===== config.mk =====
export PLATFORM = asap7
export DESIGN_NAME = bus_dev_port
export DESIGN_NICKNAME = d
export VERILOG_FILES = /design/src/rtl/bus_pkg.sv /design/src/rtl/bus_fifo_sync.sv /design/src/rtl/bus_dev_port.sv
export SDC_FILE = /design/constraint.sdc
export NUM_CORES = 1
export LEC_CHECK = 0
export BUFFER_PORTS_ARGS = -buffer_cell BUFx2_ASAP7_75t_R
export CAP_MARGIN = 20
export CORE_ASPECT_RATIO = 1.25
export CORE_UTILIZATION = 50
export CORNER = BC
export CTS_BUF_LIST = BUFx8_ASAP7_75t_R
export DETAILED_ROUTE_END_ITERATION = 8
export GPL_TIMING_DRIVEN = 0
export PLACE_DENSITY = 0.78
export SLEW_MARGIN = 30
export SYNTH_ARGS = -nofsm -noshare
export SYNTH_HDL_FRONTEND = slang
export SYNTH_HIERARCHICAL = 1
export SYNTH_MINIMUM_KEEP_SIZE = 0
export SYNTH_SLANG_ARGS = --single-unit

===== constraint.sdc =====
# times in ps, capacitances in fF
create_clock -name clk -period 320 [get_ports clk]
set_input_delay 48 -clock clk [delete_from_list [all_inputs] [get_ports clk]]
set_output_delay 48 -clock clk [all_outputs]
set_load 5 [all_outputs]

===== src/rtl/bus_pkg.sv =====
// bus_pkg: shared constants, types and helpers for the bus device port.
package bus_pkg;

    localparam int          ID_W     = 8;
    localparam logic [7:0]  BCAST_ID = 8'hFF;
    localparam int          PKT_MAX  = 64;

    // Occupancy classes of a FIFO, derived purely from its count.
    typedef enum logic [1:0] {
        FIFO_EMPTY,
        FIFO_PARTIAL,
        FIFO_FULL
    } fifo_state_e;

    typedef logic [15:0] drop_cnt_t;

    // Destination ID lives in the top ID_W bits of a w-bit packet.
    function automatic logic [ID_W-1:0] dest_of(input logic [PKT_MAX-1:0] pkt, input int w);
        return ID_W'(pkt >> (w - ID_W));
    endfunction

endpackage


===== src/rtl/bus_fifo_sync.sv =====
// bus_fifo_sync: synchronous show-ahead FIFO; WR_THRU lets a write land on a full FIFO when a read frees a slot the same cycle.
module bus_fifo_sync
    import bus_pkg::*;
#(
    parameter int DEPTH   = 8,
    parameter int WIDTH   = 16,
    parameter bit WR_THRU = 1'b0
) (
    input  logic                     clk,
    input  logic                     reset,
    input  logic                     wr_en,
    input  logic [WIDTH-1:0]         wr_data,
    input  logic                     rd_en,
    output logic [WIDTH-1:0]         rd_data,
    output logic                     full,
    output logic                     empty,
    output logic [$clog2(DEPTH):0]   count,
    output logic                     wr_drop
);

    localparam int AW = $clog2(DEPTH);
    typedef logic [AW:0] cnt_t;

    logic [WIDTH-1:0] mem [DEPTH];
    logic [AW-1:0]    wr_ptr;
    logic [AW-1:0]    rd_ptr;
    cnt_t             cnt;
    fifo_state_e      state;
    logic             wr;
    logic             rd;

    // Classify occupancy and qualify the requests against it.
    always_comb begin
        state   = (cnt == '0) ? FIFO_EMPTY : ((cnt == cnt_t'(DEPTH)) ? FIFO_FULL : FIFO_PARTIAL);
        empty   = (state == FIFO_EMPTY);
        full    = (state == FIFO_FULL);
        rd      = rd_en & ~empty;
        wr      = wr_en & (~full | (WR_THRU & rd));
        wr_drop = wr_en & ~wr;
        rd_data = empty ? '0 : mem[rd_ptr];
        count   = cnt;
    end

    // Pointer and count bookkeeping; reset discards every stored entry.
    always_ff @(posedge clk or negedge reset) begin
        if (!reset) begin
            wr_ptr <= '0;
            rd_ptr <= '0;
            cnt    <= '0;
        end else begin
            wr_ptr <= wr ? wr_ptr + AW'(1) : wr_ptr;
            rd_ptr <= rd ? rd_ptr + AW'(1) : rd_ptr;
            cnt    <= cnt + cnt_t'(wr) - cnt_t'(rd);
        end
    end

    // Storage array; contents are only visible through the pointers, so no reset needed.
    always_ff @(posedge clk) begin
        if (wr)
            mem[wr_ptr] <= wr_data;
    end

endmodule


===== src/rtl/bus_dev_port.sv =====
// bus_dev_port: device-side TX/RX FIFO adapter for the bs_gnrtr_n_rbtr bus.
// Optional feature: define BUS_DEV_DROP_CNT_EN to enable the saturating RX drop counter.
module bus_dev_port
    import bus_pkg::*;
#(
    parameter int         pckg_sz   = 16,
    parameter int         depth     = 8,
    parameter logic [7:0] id        = 8'h00,
    parameter logic [7:0] broadcast = BCAST_ID
) (
    input  logic                clk,
    input  logic                reset,
    input  logic                dev_tx_valid,
    input  logic [pckg_sz-1:0]  dev_tx_data,
    output logic                dev_tx_ready,
    output logic                pndng,
    output logic [pckg_sz-1:0]  D_pop,
    input  logic                pop,
    input  logic                push,
    input  logic [pckg_sz-1:0]  D_push,
    output logic                dev_rx_valid,
    output logic [pckg_sz-1:0]  dev_rx_data,
    input  logic                dev_rx_ready,
    output logic                rx_bcast,
    output logic                err_pop_empty,
    output logic [15:0]         rx_drop_cnt,
    output logic [ID_W-1:0]     tx_src_id
);

    localparam int CW = $clog2(depth) + 1;

    logic          tx_full;
    logic          tx_empty;
    logic          tx_drop;
    logic [CW-1:0] tx_count;
    logic          rx_full;
    logic          rx_empty;
    logic          rx_drop;
    logic [CW-1:0] rx_count;
    logic          unused_sink;

    // TX: a write while full is refused even if the bus pops the same cycle.
    bus_fifo_sync #(
        .DEPTH   (depth),
        .WIDTH   (pckg_sz),
        .WR_THRU (1'b0)
    ) u_tx (
        .clk     (clk),
        .reset   (reset),
        .wr_en   (dev_tx_valid),
        .wr_data (dev_tx_data),
        .rd_en   (pop),
        .rd_data (D_pop),
        .full    (tx_full),
        .empty   (tx_empty),
        .count   (tx_count),
        .wr_drop (tx_drop)
    );

    // RX: the bus never stalls, so a full FIFO still accepts when the device reads the same cycle.
    bus_fifo_sync #(
        .DEPTH   (depth),
        .WIDTH   (pckg_sz),
        .WR_THRU (1'b1)
    ) u_rx (
        .clk     (clk),
        .reset   (reset),
        .wr_en   (push),
        .wr_data (D_push),
        .rd_en   (dev_rx_ready),
        .rd_data (dev_rx_data),
        .full    (rx_full),
        .empty   (rx_empty),
        .count   (rx_count),
        .wr_drop (rx_drop)
    );

    // Handshake and status outputs derived from FIFO occupancy.
    always_comb begin
        dev_tx_ready = ~tx_full;
        pndng        = ~tx_empty;
        dev_rx_valid = ~rx_empty;
        rx_bcast     = dev_rx_valid & (dest_of(PKT_MAX'(dev_rx_data), pckg_sz) == broadcast);
        tx_src_id    = id;
        unused_sink  = ^{tx_drop, rx_drop, tx_count, rx_count, rx_full};
    end

    // Sticky flag: the bus popped while nothing was pending.
    always_ff @(posedge clk or negedge reset) begin
        if (!reset)
            err_pop_empty <= 1'b0;
        else if (pop && tx_empty)
            err_pop_empty <= 1'b1;
    end

`ifdef BUS_DEV_DROP_CNT_EN
    drop_cnt_t drop_q;

    // Count RX pushes lost to overflow, saturating instead of wrapping.
    always_ff @(posedge clk or negedge reset) begin
        if (!reset)
            drop_q <= '0;
        else if (rx_drop && drop_q != 16'hFFFF)
            drop_q <= drop_q + 16'd1;
    end

    assign rx_drop_cnt = drop_q;
`else
    assign rx_drop_cnt = 16'h0;
`endif

endmodule

==> impl_metrics.csv, run 1 <==
group,metric,value,unit
status,status,"finished with violations",
status,violations,"negative setup slack",
hold_path,hold_path_class,"in -> async",
sta,min_period_over_period,107,%
die,start_util,50.8,%
route,drt_pre_antenna_iters,4,
power,power.static_leakage,140,nW
clocking,cts_made_buffers,31,
worst_setup_path,critPathArrivalTime,294,ps
clocking,clock_path_buffers,3,
route,post_drt_wl_per_cell,2.14,um
route,drt_wl_total,4310,um
route,viasPerCell,7.17,
worst_setup_path,rr_worst_depth,10,
clocking,cts_tree,"done",
yosys,syn_inst,1677,
place,port_buffers,59,
die,dieWidth,19.9,um
sta,tns,-22.2,ps
sta,min_period,342,ps
final_layout,syn_to_final_growth,10.6,%
worst_setup_path,r2r_setup_slack,49,ps
route,route.vias.total,14442,
worst_setup_path,path_max_fanout,8,
worst_setup_path,critPathBufInv,4,
sta,fin_skew,3.88,ps
clocking,clk_latency,65,ps
sta,setup_viol,1,
die,die_area,487,um2
worst_setup_path,path_class,"reg -> out",
route,drc,0,
sta,worst_slack,-22.2,ps
clocking,cts.htree.levels,1,
die,boundaryPins,99,
clocking,clkTransAtPathRegs,13,ps
sta,timing.fmax,2.92,GHz
place,hpwlAfterDp,3250,um
worst_setup_path,required,272,ps
clocking,cts_sinks,277,
yosys,synth.avg_cell_area,0.120,um2
sta,holdWs,2.00,ps
yosys,syn-cell-area,201,um2
worst_setup_path,r2r_start,"u_tx/count[1]",
worst_setup_path,crit_top_cell,"BUFx12f",
global_route,grtUsageTotal,10.6,%
global_route,grt_pass1_wl,6710,um
sta,hold_viol_final,0,
sta,final_max_slew_viol_count,0,
worst_setup_path,setup.worst_path.start,"u_rx/rd_ptr[0]",
route,antenna_left,0,
clocking,cts-root-buf,"BUFx8",
place,routabilityCongestion,0.577,
yosys,yosys_warnings,34,
die,core,396,um2
global_route,first_global_vias,13425,
power,power,8.10,mW
sta,relSlewSlack,74.2,%
run,max_cap_viol_count,0,
route,dr.first_iter.drc_count,311,
worst_setup_path,critPathMaxStageDelay,43,ps
power,irDropWorstVdd,8.96,mV
worst_setup_path,cp-start-kind,"flip-flop",
sta,tightest_slew,82.4,ps
worst_setup_path,worstReg2RegEnd,"u_tx/count[2]",
global_route,grt_start_max_net_pins,22,
worst_setup_path,cp_cell_sequence,"BUFx3 -> BUFx12f -> BUFx12f -> AND2x2 -> AO21x1 -> AOI22x1 -> AND3x1 -> AND4x1 -> AND5x2 -> BUFx6f",
worst_setup_path,crit_slowest_cell,"DFFASRHQNx1",
global_route,grt_overflow,0,
final_layout,drive_above_1_share,29.0,%
final_layout,fin_nets,1867,
die,die_h,24.4,um
final_layout,antenna_cells,0,
sta,rsz0062_at_grt,"yes",
power,p_per_area,36400,nW/um2
final_layout,finish.utilization,56.2,%
worst_setup_path,end_kind,"primary output",
die,row_count,82,
worst_setup_path,crit_family,"simple AND/OR/NAND/NOR gates",
==> worst max path at each step <==
stage               endpoint  depth (start not counted)  slack, ps
finish              rx_bcast                         10        -22
global placement    rx_bcast                         10         17
detailed placement  rx_bcast                          9         19
CTS                 rx_bcast                         10        -22
global route        rx_bcast                         10        -32
floorplan           rx_bcast                          9         35
==> registers in the layout, summed over array words and instances, names as in the netlist <==
name / count
u_rx/mem: 128
u_tx/mem: 128
u_rx/count: 4
u_tx/count: 4
u_rx/rd_ptr: 3
u_rx/wr_ptr: 3
u_tx/rd_ptr: 3
u_tx/wr_ptr: 3
err_pop_empty: 1
==> where the power goes <==
| part | switching (mW) | internal [mW] | total (mW) |
|---|---|---|---|
| sequential | 0.365 | 2.46 | 2.83 |
| clock | 0.496 | 0.568 | 1.06 |
| combinational | 2.12 | 2.08 | 4.21 |
| total | 2.99 | 5.11 | 8.10 |
==> layout by cell type, fill, tap and decap left out, drive strengths merged, types with 24 or more instances in the layout <==
cell and instances:
BUF 281, AO21 276, INV 271, DFFHQN 256
AND3 234, NAND2 98, AND2 76, OA211 69
OA21 55, OR3 54, AOI22 32, TIELO 24
NOR2 24
==> routing by layer <==
metal	up-vias	routed length (um)	GRT usage, %
M1	5787	-	-
M2	7737	1500	22.1
M3	831	2350	24.8
M4	87	360	1.96
M5	0	101	1.86
M6	0	0	0
M7	-	0	0
==> area by class of cell <==
type	count	area, um2
Buffer	165	14.3
Clock buffer	39	6.82
Clock inverter	18	1.15
Fill cell	2027	173
Inverter	253	11.2
Multi-Input combinational cell	977	93.6
Sequential cell	277	82.6
Tap cell	164	4.78
Tie cell	45	1.97
Timing Repair Buffer	77	5.93
==> per-stage QoR <==
stage	worst slack (ps)	area, um2	cells
global placement	17.4	212	1941
detailed placement	19.2	212	1941
finish	-22.2	222	2015
CTS	-22.1	222	2010
floorplan	35.1	203	1718
global route	-32.4	222	2015
==> timing repair <==
item,CTS,global route
hold endpoints to repair,22,0
pin swaps,6,2
endpoints found under the setup margin,17,23
hold buffers,2,0
gates resized for setup,25,6
cloned,1,0
setup buffers,10,6
Power figures use the tool's default switching activity.
==> run 2, diff against run 1 <==
- CORE_ASPECT_RATIO: 1.25 -> 1.75
==> run 2 against run 1 <==
Effect of this change:
- the flow still finishes with violations (negative setup slack)
- core utilization grew 0.14 points
- clock-buffer cell count increased by 1
- sequential power about the same
- clock power is essentially flat
- via count grew 0.19%
- flip-flop and latch count unchanged
- cell area grew 0.32%
- hold slack better by 2.7 ps
- combinational power is essentially flat
- die area up 0.55%
- register-to-register slack gained 3 ps
- critical endpoint unchanged
- highest routed layer unchanged
==> impl_metrics.csv, run 2 (synthesis results as in run 1) <==
group,metric,value,unit
sta,hold_viol_final,0,
sta,tns,-20.2,ps
worst_setup_path,worstReg2RegEnd,"u_tx/count[2]",
place,preCtsSetupSlack,17.6,ps
sta,min_period_over_period,106,%
worst_setup_path,rr_worst_depth,8,
die,dieWidth,17.2,um
route,antenna_left,0,
sta,worst_slack,-20.2,ps
die,start_util,50.8,%
sta,tightest_slew,87.7,ps
global_route,grt_overflow,0,
route,post_drt_wl_per_cell,2.25,um
die,row_count,97,
clocking,clkTransAtPathRegs,13,ps
run,max_cap_viol_count,0,
place,dp_cells,1971,
route,drt_pre_antenna_iters,4,
clocking,cts_tree,"done",
status,status,"finished with violations",
final_layout,syn_to_final_growth,10.9,%
worst_setup_path,critPathArrivalTime,292,ps
worst_setup_path,required,272,ps
die,die_h,28.5,um
sta,relSlewSlack,72.6,%
hold_path,hold_path_class,"in -> reg",
final_layout,antenna_cells,0,
clocking,cts.htree.levels,1,
die,die_area,490,um2
global_route,grtUsageTotal,11.0,%
route,drt_wl_total,4590,um
power,irDropWorstVdd,12.0,mV
sta,setup_viol,1,
power,swShare,36.9,%
power,clockPowerShare,12.9,%
sta,fin_skew,4.09,ps
power,power.static_leakage,139,nW
place,hpwlAfterDp,3560,um
clocking,clock_path_buffers,3,
global_route,first_global_vias,14005,
hold_path,min_path_cells,2,
global_route,grt_start_max_net_pins,22,
final_layout,drive_above_1_share,28.5,%
sta,holdWs,4.75,ps
power,pwr-share-comb,52.2,%
route,m2_length,1380,um
worst_setup_path,r2r_start,"u_tx/count[3]",
global_route,grt_pass1_wl,7050,um
final_layout,final_cell_mix,"AO21x1 (276), INVx1 (256), DFFHQNx1 (256), AND3x1 (232), BUFx2 (163)",
clocking,clk_latency,65,ps
worst_setup_path,r2r_setup_slack,52,ps
worst_setup_path,path_class,"reg -> out",
final_layout,layout_commonest_cell,"AO21x1",
sta,timing.fmax,2.94,GHz
route,dr.first_iter.drc_count,216,
place,routabilityCongestion,0.591,
power,p_per_area,36300,nW/um2
worst_setup_path,cp-start-kind,"flip-flop",
final_layout,fin_cells,2040,
final_layout,top_regs,"u_rx/mem x128, u_tx/mem x128",
final_layout,fin_nets,1862,
die,core,396,um2
worst_setup_path,path_max_fanout,8,
sta,rsz0062_at_grt,"yes",
sta,min_period,340,ps
clocking,cts-root-buf,"BUFx8",
clocking,cts_made_buffers,30,
hold_path,hold_end,"u_tx/mem[3][7]",
place,port_buffers,59,
worst_setup_path,end_kind,"primary output",
route,drc,0,
die,boundaryPins,99,
route,m4_length,267,um
route,route.vias.total,14469,
hold_path,hp-start,"dev_tx_data[7]",
final_layout,fillers,2109,
power,power_switching,2.99,mW
power,internal_power,5.11,mW
clocking,cts_sinks,277,
route,m3_length,2800,um
power,power,8.11,mW
status,violations,"negative setup slack",
sta,final_max_slew_viol_count,0,
power,p_seq_share,34.9,%
route,viasPerCell,7.09,
-- run 2: how the worst max path moves through the flow --
stage	start	endpoint	slack [ps]
after floorplan	u_rx/rd_ptr[0]	rx_bcast	35
after global placement	u_rx/rd_ptr[0]	rx_bcast	19
after detailed placement	u_rx/rd_ptr[0]	rx_bcast	18
after CTS	u_rx/rd_ptr[0]	rx_bcast	-19
after global routing	u_rx/rd_ptr[0]	rx_bcast	-28
final	u_rx/rd_ptr[0]	rx_bcast	-20
-- run 2: power groups by stage --
stage          sequential, mW  clock (mW)  combinational (mW)
3_5_place_dp             2.88           0                4.06
2_1_floorplan            2.83           0                3.47
3_3_place_gp             2.87           0                4.03
6_report                 2.83        1.05                4.23
4_1_cts                  2.83        1.05                4.19
5_1_grt                  2.86        1.10                4.37
-- run 2: timing repair --
item	CTS	global route
setup buffers	11	1
pin swaps	9	4
endpoints found under the hold margin	22	0
endpoints found under the setup margin	19	13
gates resized for setup	35	4
hold buffers	2	0
-- run 2: cell type report --
class | count | area [um2] | share of cell area (%)
Clock buffer | 40 | 7.00 | 3.14
Multi-Input combinational cell | 977 | 93.9 | 42.1
Tie cell | 45 | 1.97 | 0.882
Timing Repair Buffer | 73 | 5.64 | 2.53
Sequential cell | 277 | 82.6 | 37.0
Buffer | 165 | 14.3 | 6.43
Tap cell | 194 | 5.66 | 2.54
Clock inverter | 16 | 0.831 | 0.373
Inverter | 253 | 11.2 | 5.01
-- run 2: worst max-delay path, cell delays in order, from the launching register on --
cell and delay [ps]:
DFFASRHQNx1 42, BUFx6f 19, BUFx12f 14, BUFx12f 13, AND2x4 16, AO21x1 17
AOI22x1 11, AND3x1 23, AND4x1 25, AND5x2 24, BUFx6f 15
-- run 2: metal layers --
layer,GRT usage [%],part of all wire [%],vias up
M7,0,0,-
M6,0,0,0
M5,2.62,3.1,0
M4,1.60,5.8,122
M3,29.2,61,716
M2,18.5,30,7854
M1,-,-,5777
-- run 2: stage by stage --
stage	area (um2)	util (%)
after floorplan	203	-
after global placement	213	53.7
after detailed placement	213	53.7
after CTS	223	56.3
after global routing	223	56.3
final	223	56.3
==> run 3, diff against run 2 <==
- CTS_BUF_LIST: BUFx8_ASAP7_75t_R -> BUFx4_ASAP7_75t_R BUFx8_ASAP7_75t_R BUFx16f_ASAP7_75t_R
- SKIP_LAST_GASP: unset -> 1
==> run 3 against run 2 <==
Effect of this change:
- the flow still finishes with violations (negative setup slack)
- power is 2.1% lower
- sequential share of layout area is 0.45 points higher
- flip-flop and latch count stayed put
- via count is 0.55% lower
- clock skew is 2.2 ps higher
- wire length is 0.57% lower
- first-iteration DRC count is 20% higher
- global-route usage is 0.074 points lower
- critical path type unchanged
- critical endpoint unchanged
==> impl_metrics.csv, run 3 (synthesis results as in run 1) <==
group,metric,value,unit
status,status,"finished with violations",
status,violations,"negative setup slack",
sta,fin_skew,6.26,ps
sta,tns,-18.5,ps
global_route,grtUsageTotal,10.9,%
clocking,clk_latency,64,ps
sta,timing.fmax,2.95,GHz
worst_setup_path,rr_worst_depth,8,
die,dieWidth,17.2,um
global_route,first_global_vias,13873,
place,hpwlAfterDp,3560,um
worst_setup_path,r2r_setup_slack,49,ps
clocking,cts_tree,"done",
route,post_drt_wl_per_cell,2.27,um
worst_setup_path,path_class,"reg -> out",
route,drc,0,
sta,final_max_slew_viol_count,0,
sta,rsz0062_at_grt,"yes",
die,start_util,50.8,%
clocking,clock_path_buffers,3,
sta,min_period,339,ps
final_layout,finalInstanceArea,220,um2
global_route,grt_pass1_wl,7000,um
clocking,cts.htree.levels,1,
final_layout,fillers,2112,
clocking,cts_sinks,277,
final_layout,final_cell_mix,"AO21x1 (276), DFFHQNx1 (256), INVx1 (247), AND3x1 (233), BUFx2 (166)",
clocking,cts_made_buffers,14,
run,max_cap_viol_count,0,
die,die_h,28.5,um
die,core,396,um2
sta,worst_slack,-18.5,ps
power,p_per_area,36000,nW/um2
worst_setup_path,path_max_fanout,8,
worst_setup_path,crit_slowest_cell,"DFFASRHQNx1",
route,drt_pre_antenna_iters,4,
worst_setup_path,cp_cell_sequence,"BUFx6f -> BUFx12f -> BUFx12f -> AND2x4 -> AO21x1 -> AOI22x1 -> AND3x1 -> AND4x1 -> AND5x2 -> BUFx6f",
place,placed_cell_area,213,um2
worst_setup_path,path_depth,10,
power,irDropWorstVdd,11.2,mV
route,dr.first_iter.drc_count,260,
worst_setup_path,critPathMaxStageDelay,44,ps
power,power.static_leakage,138,nW
route,drt_wl_total,4560,um
power,power,7.93,mW
global_route,grt_start_max_net_pins,29,
worst_setup_path,critPathArrivalTime,291,ps
final_layout,layout_commonest_cell,"AO21x1",
worst_setup_path,required,272,ps
sta,relSlewSlack,72.0,%
worst_setup_path,end_kind,"primary output",
worst_setup_path,cp-start-kind,"flip-flop",
die,row_count,97,
final_layout,top_regs,"u_rx/mem x128, u_tx/mem x128",
final_layout,fin_cells,2006,
hold_path,min_path_cells,2,
sta,min_period_over_period,106,%
route,antenna_left,0,
final_layout,syn_to_final_growth,9.61,%
final_layout,drive_above_1_share,27.6,%
route,route.vias.total,14390,
place,port_buffers,59,
die,boundaryPins,99,
sta,hold_viol_final,0,
final_layout,finish.utilization,55.7,%
worst_setup_path,crit_family,"simple AND/OR/NAND/NOR gates",
place,dp_cells,1971,
final_layout,antenna_cells,0,
place,routabilityCongestion,0.591,
route,viasPerCell,7.17,
clocking,clkTransAtPathRegs,19,ps
die,die_area,490,um2
sta,setup_viol,1,
global_route,grt_overflow,0,
worst_setup_path,critPathBufInv,4,
hold_path,hold_path_class,"in -> reg",
clocking,cts-root-buf,"BUFx8",
sta,tightest_slew,89.6,ps
final_layout,fin_nets,1844,
run 3: cell count changes in the layout (fill, tap and decap cells not counted), moves of 2 or more:
cell	delta
INVx3	+2
BUFx8	-34
BUFx2	+3
INVx2	-5
INVx1	-9
BUFx3	-3
BUFx4	+2
BUFx4f	-2
BUFx16f	+12
run 3: per-stage QoR:
step                hold slack (ps)  worst slack (ps)
floorplan                      31.1              35.1
global placement               44.2              18.6
detailed placement             44.4              17.6
CTS                            3.18             -17.1
global route                   1.10             -26.8
finish                         5.09             -18.5
run 3: power by group:
| part | switching (mW) | internal, mW |
|---|---|---|
| registers | 0.365 | 2.45 |
| logic | 2.15 | 2.06 |
| clock network | 0.451 | 0.448 |
run 3: repair_timing:
item / CTS / global route
pin swaps: 9 / 4
setup buffers: 9 / 1
hold buffers: 2 / 0
resized for setup: 32 / 1
hold endpoints to repair: 21 / 0
endpoints found under the setup margin: 19 / 13
run 3: layer usage:
layer | track usage, % | vias up | routed length, um
M6 | 0 | 0 | 0
M5 | 2.53 | 0 | 142
M2 | 18.5 | 7899 | 1390
M4 | 1.37 | 97 | 237
M1 | - | 5725 | -
M3 | 29.2 | 669 | 2790
M7 | 0 | - | 0
run 3: worst paths after layout:
path,startpoint,endpoint
setup reg to reg,u_tx/count[3],u_tx/count[2]
max in group asynchronous,reset,err_pop_empty
hold / removal,dev_tx_data[7],u_tx/mem[3][7]
setup / recovery,u_rx/rd_ptr[0],rx_bcast
hold reg to reg,u_rx/mem[5][2],u_rx/mem[5][2]
min in group asynchronous,reset,u_rx/count[1]
run 3: final cells by class:
cell class | count | area, um2 | share of cell area (%)
clock buffers | 20 | 5.10 | 2.32
flip-flops and latches | 277 | 82.6 | 37.5
plain buffers | 165 | 14.3 | 6.47
clock inverters | 4 | 0.321 | 0.146
multi-input cells | 977 | 93.8 | 42.6
repair buffers | 71 | 5.45 | 2.47
inverters | 253 | 11.2 | 5.07
tie cells | 45 | 1.97 | 0.893
well taps | 194 | 5.66 | 2.57
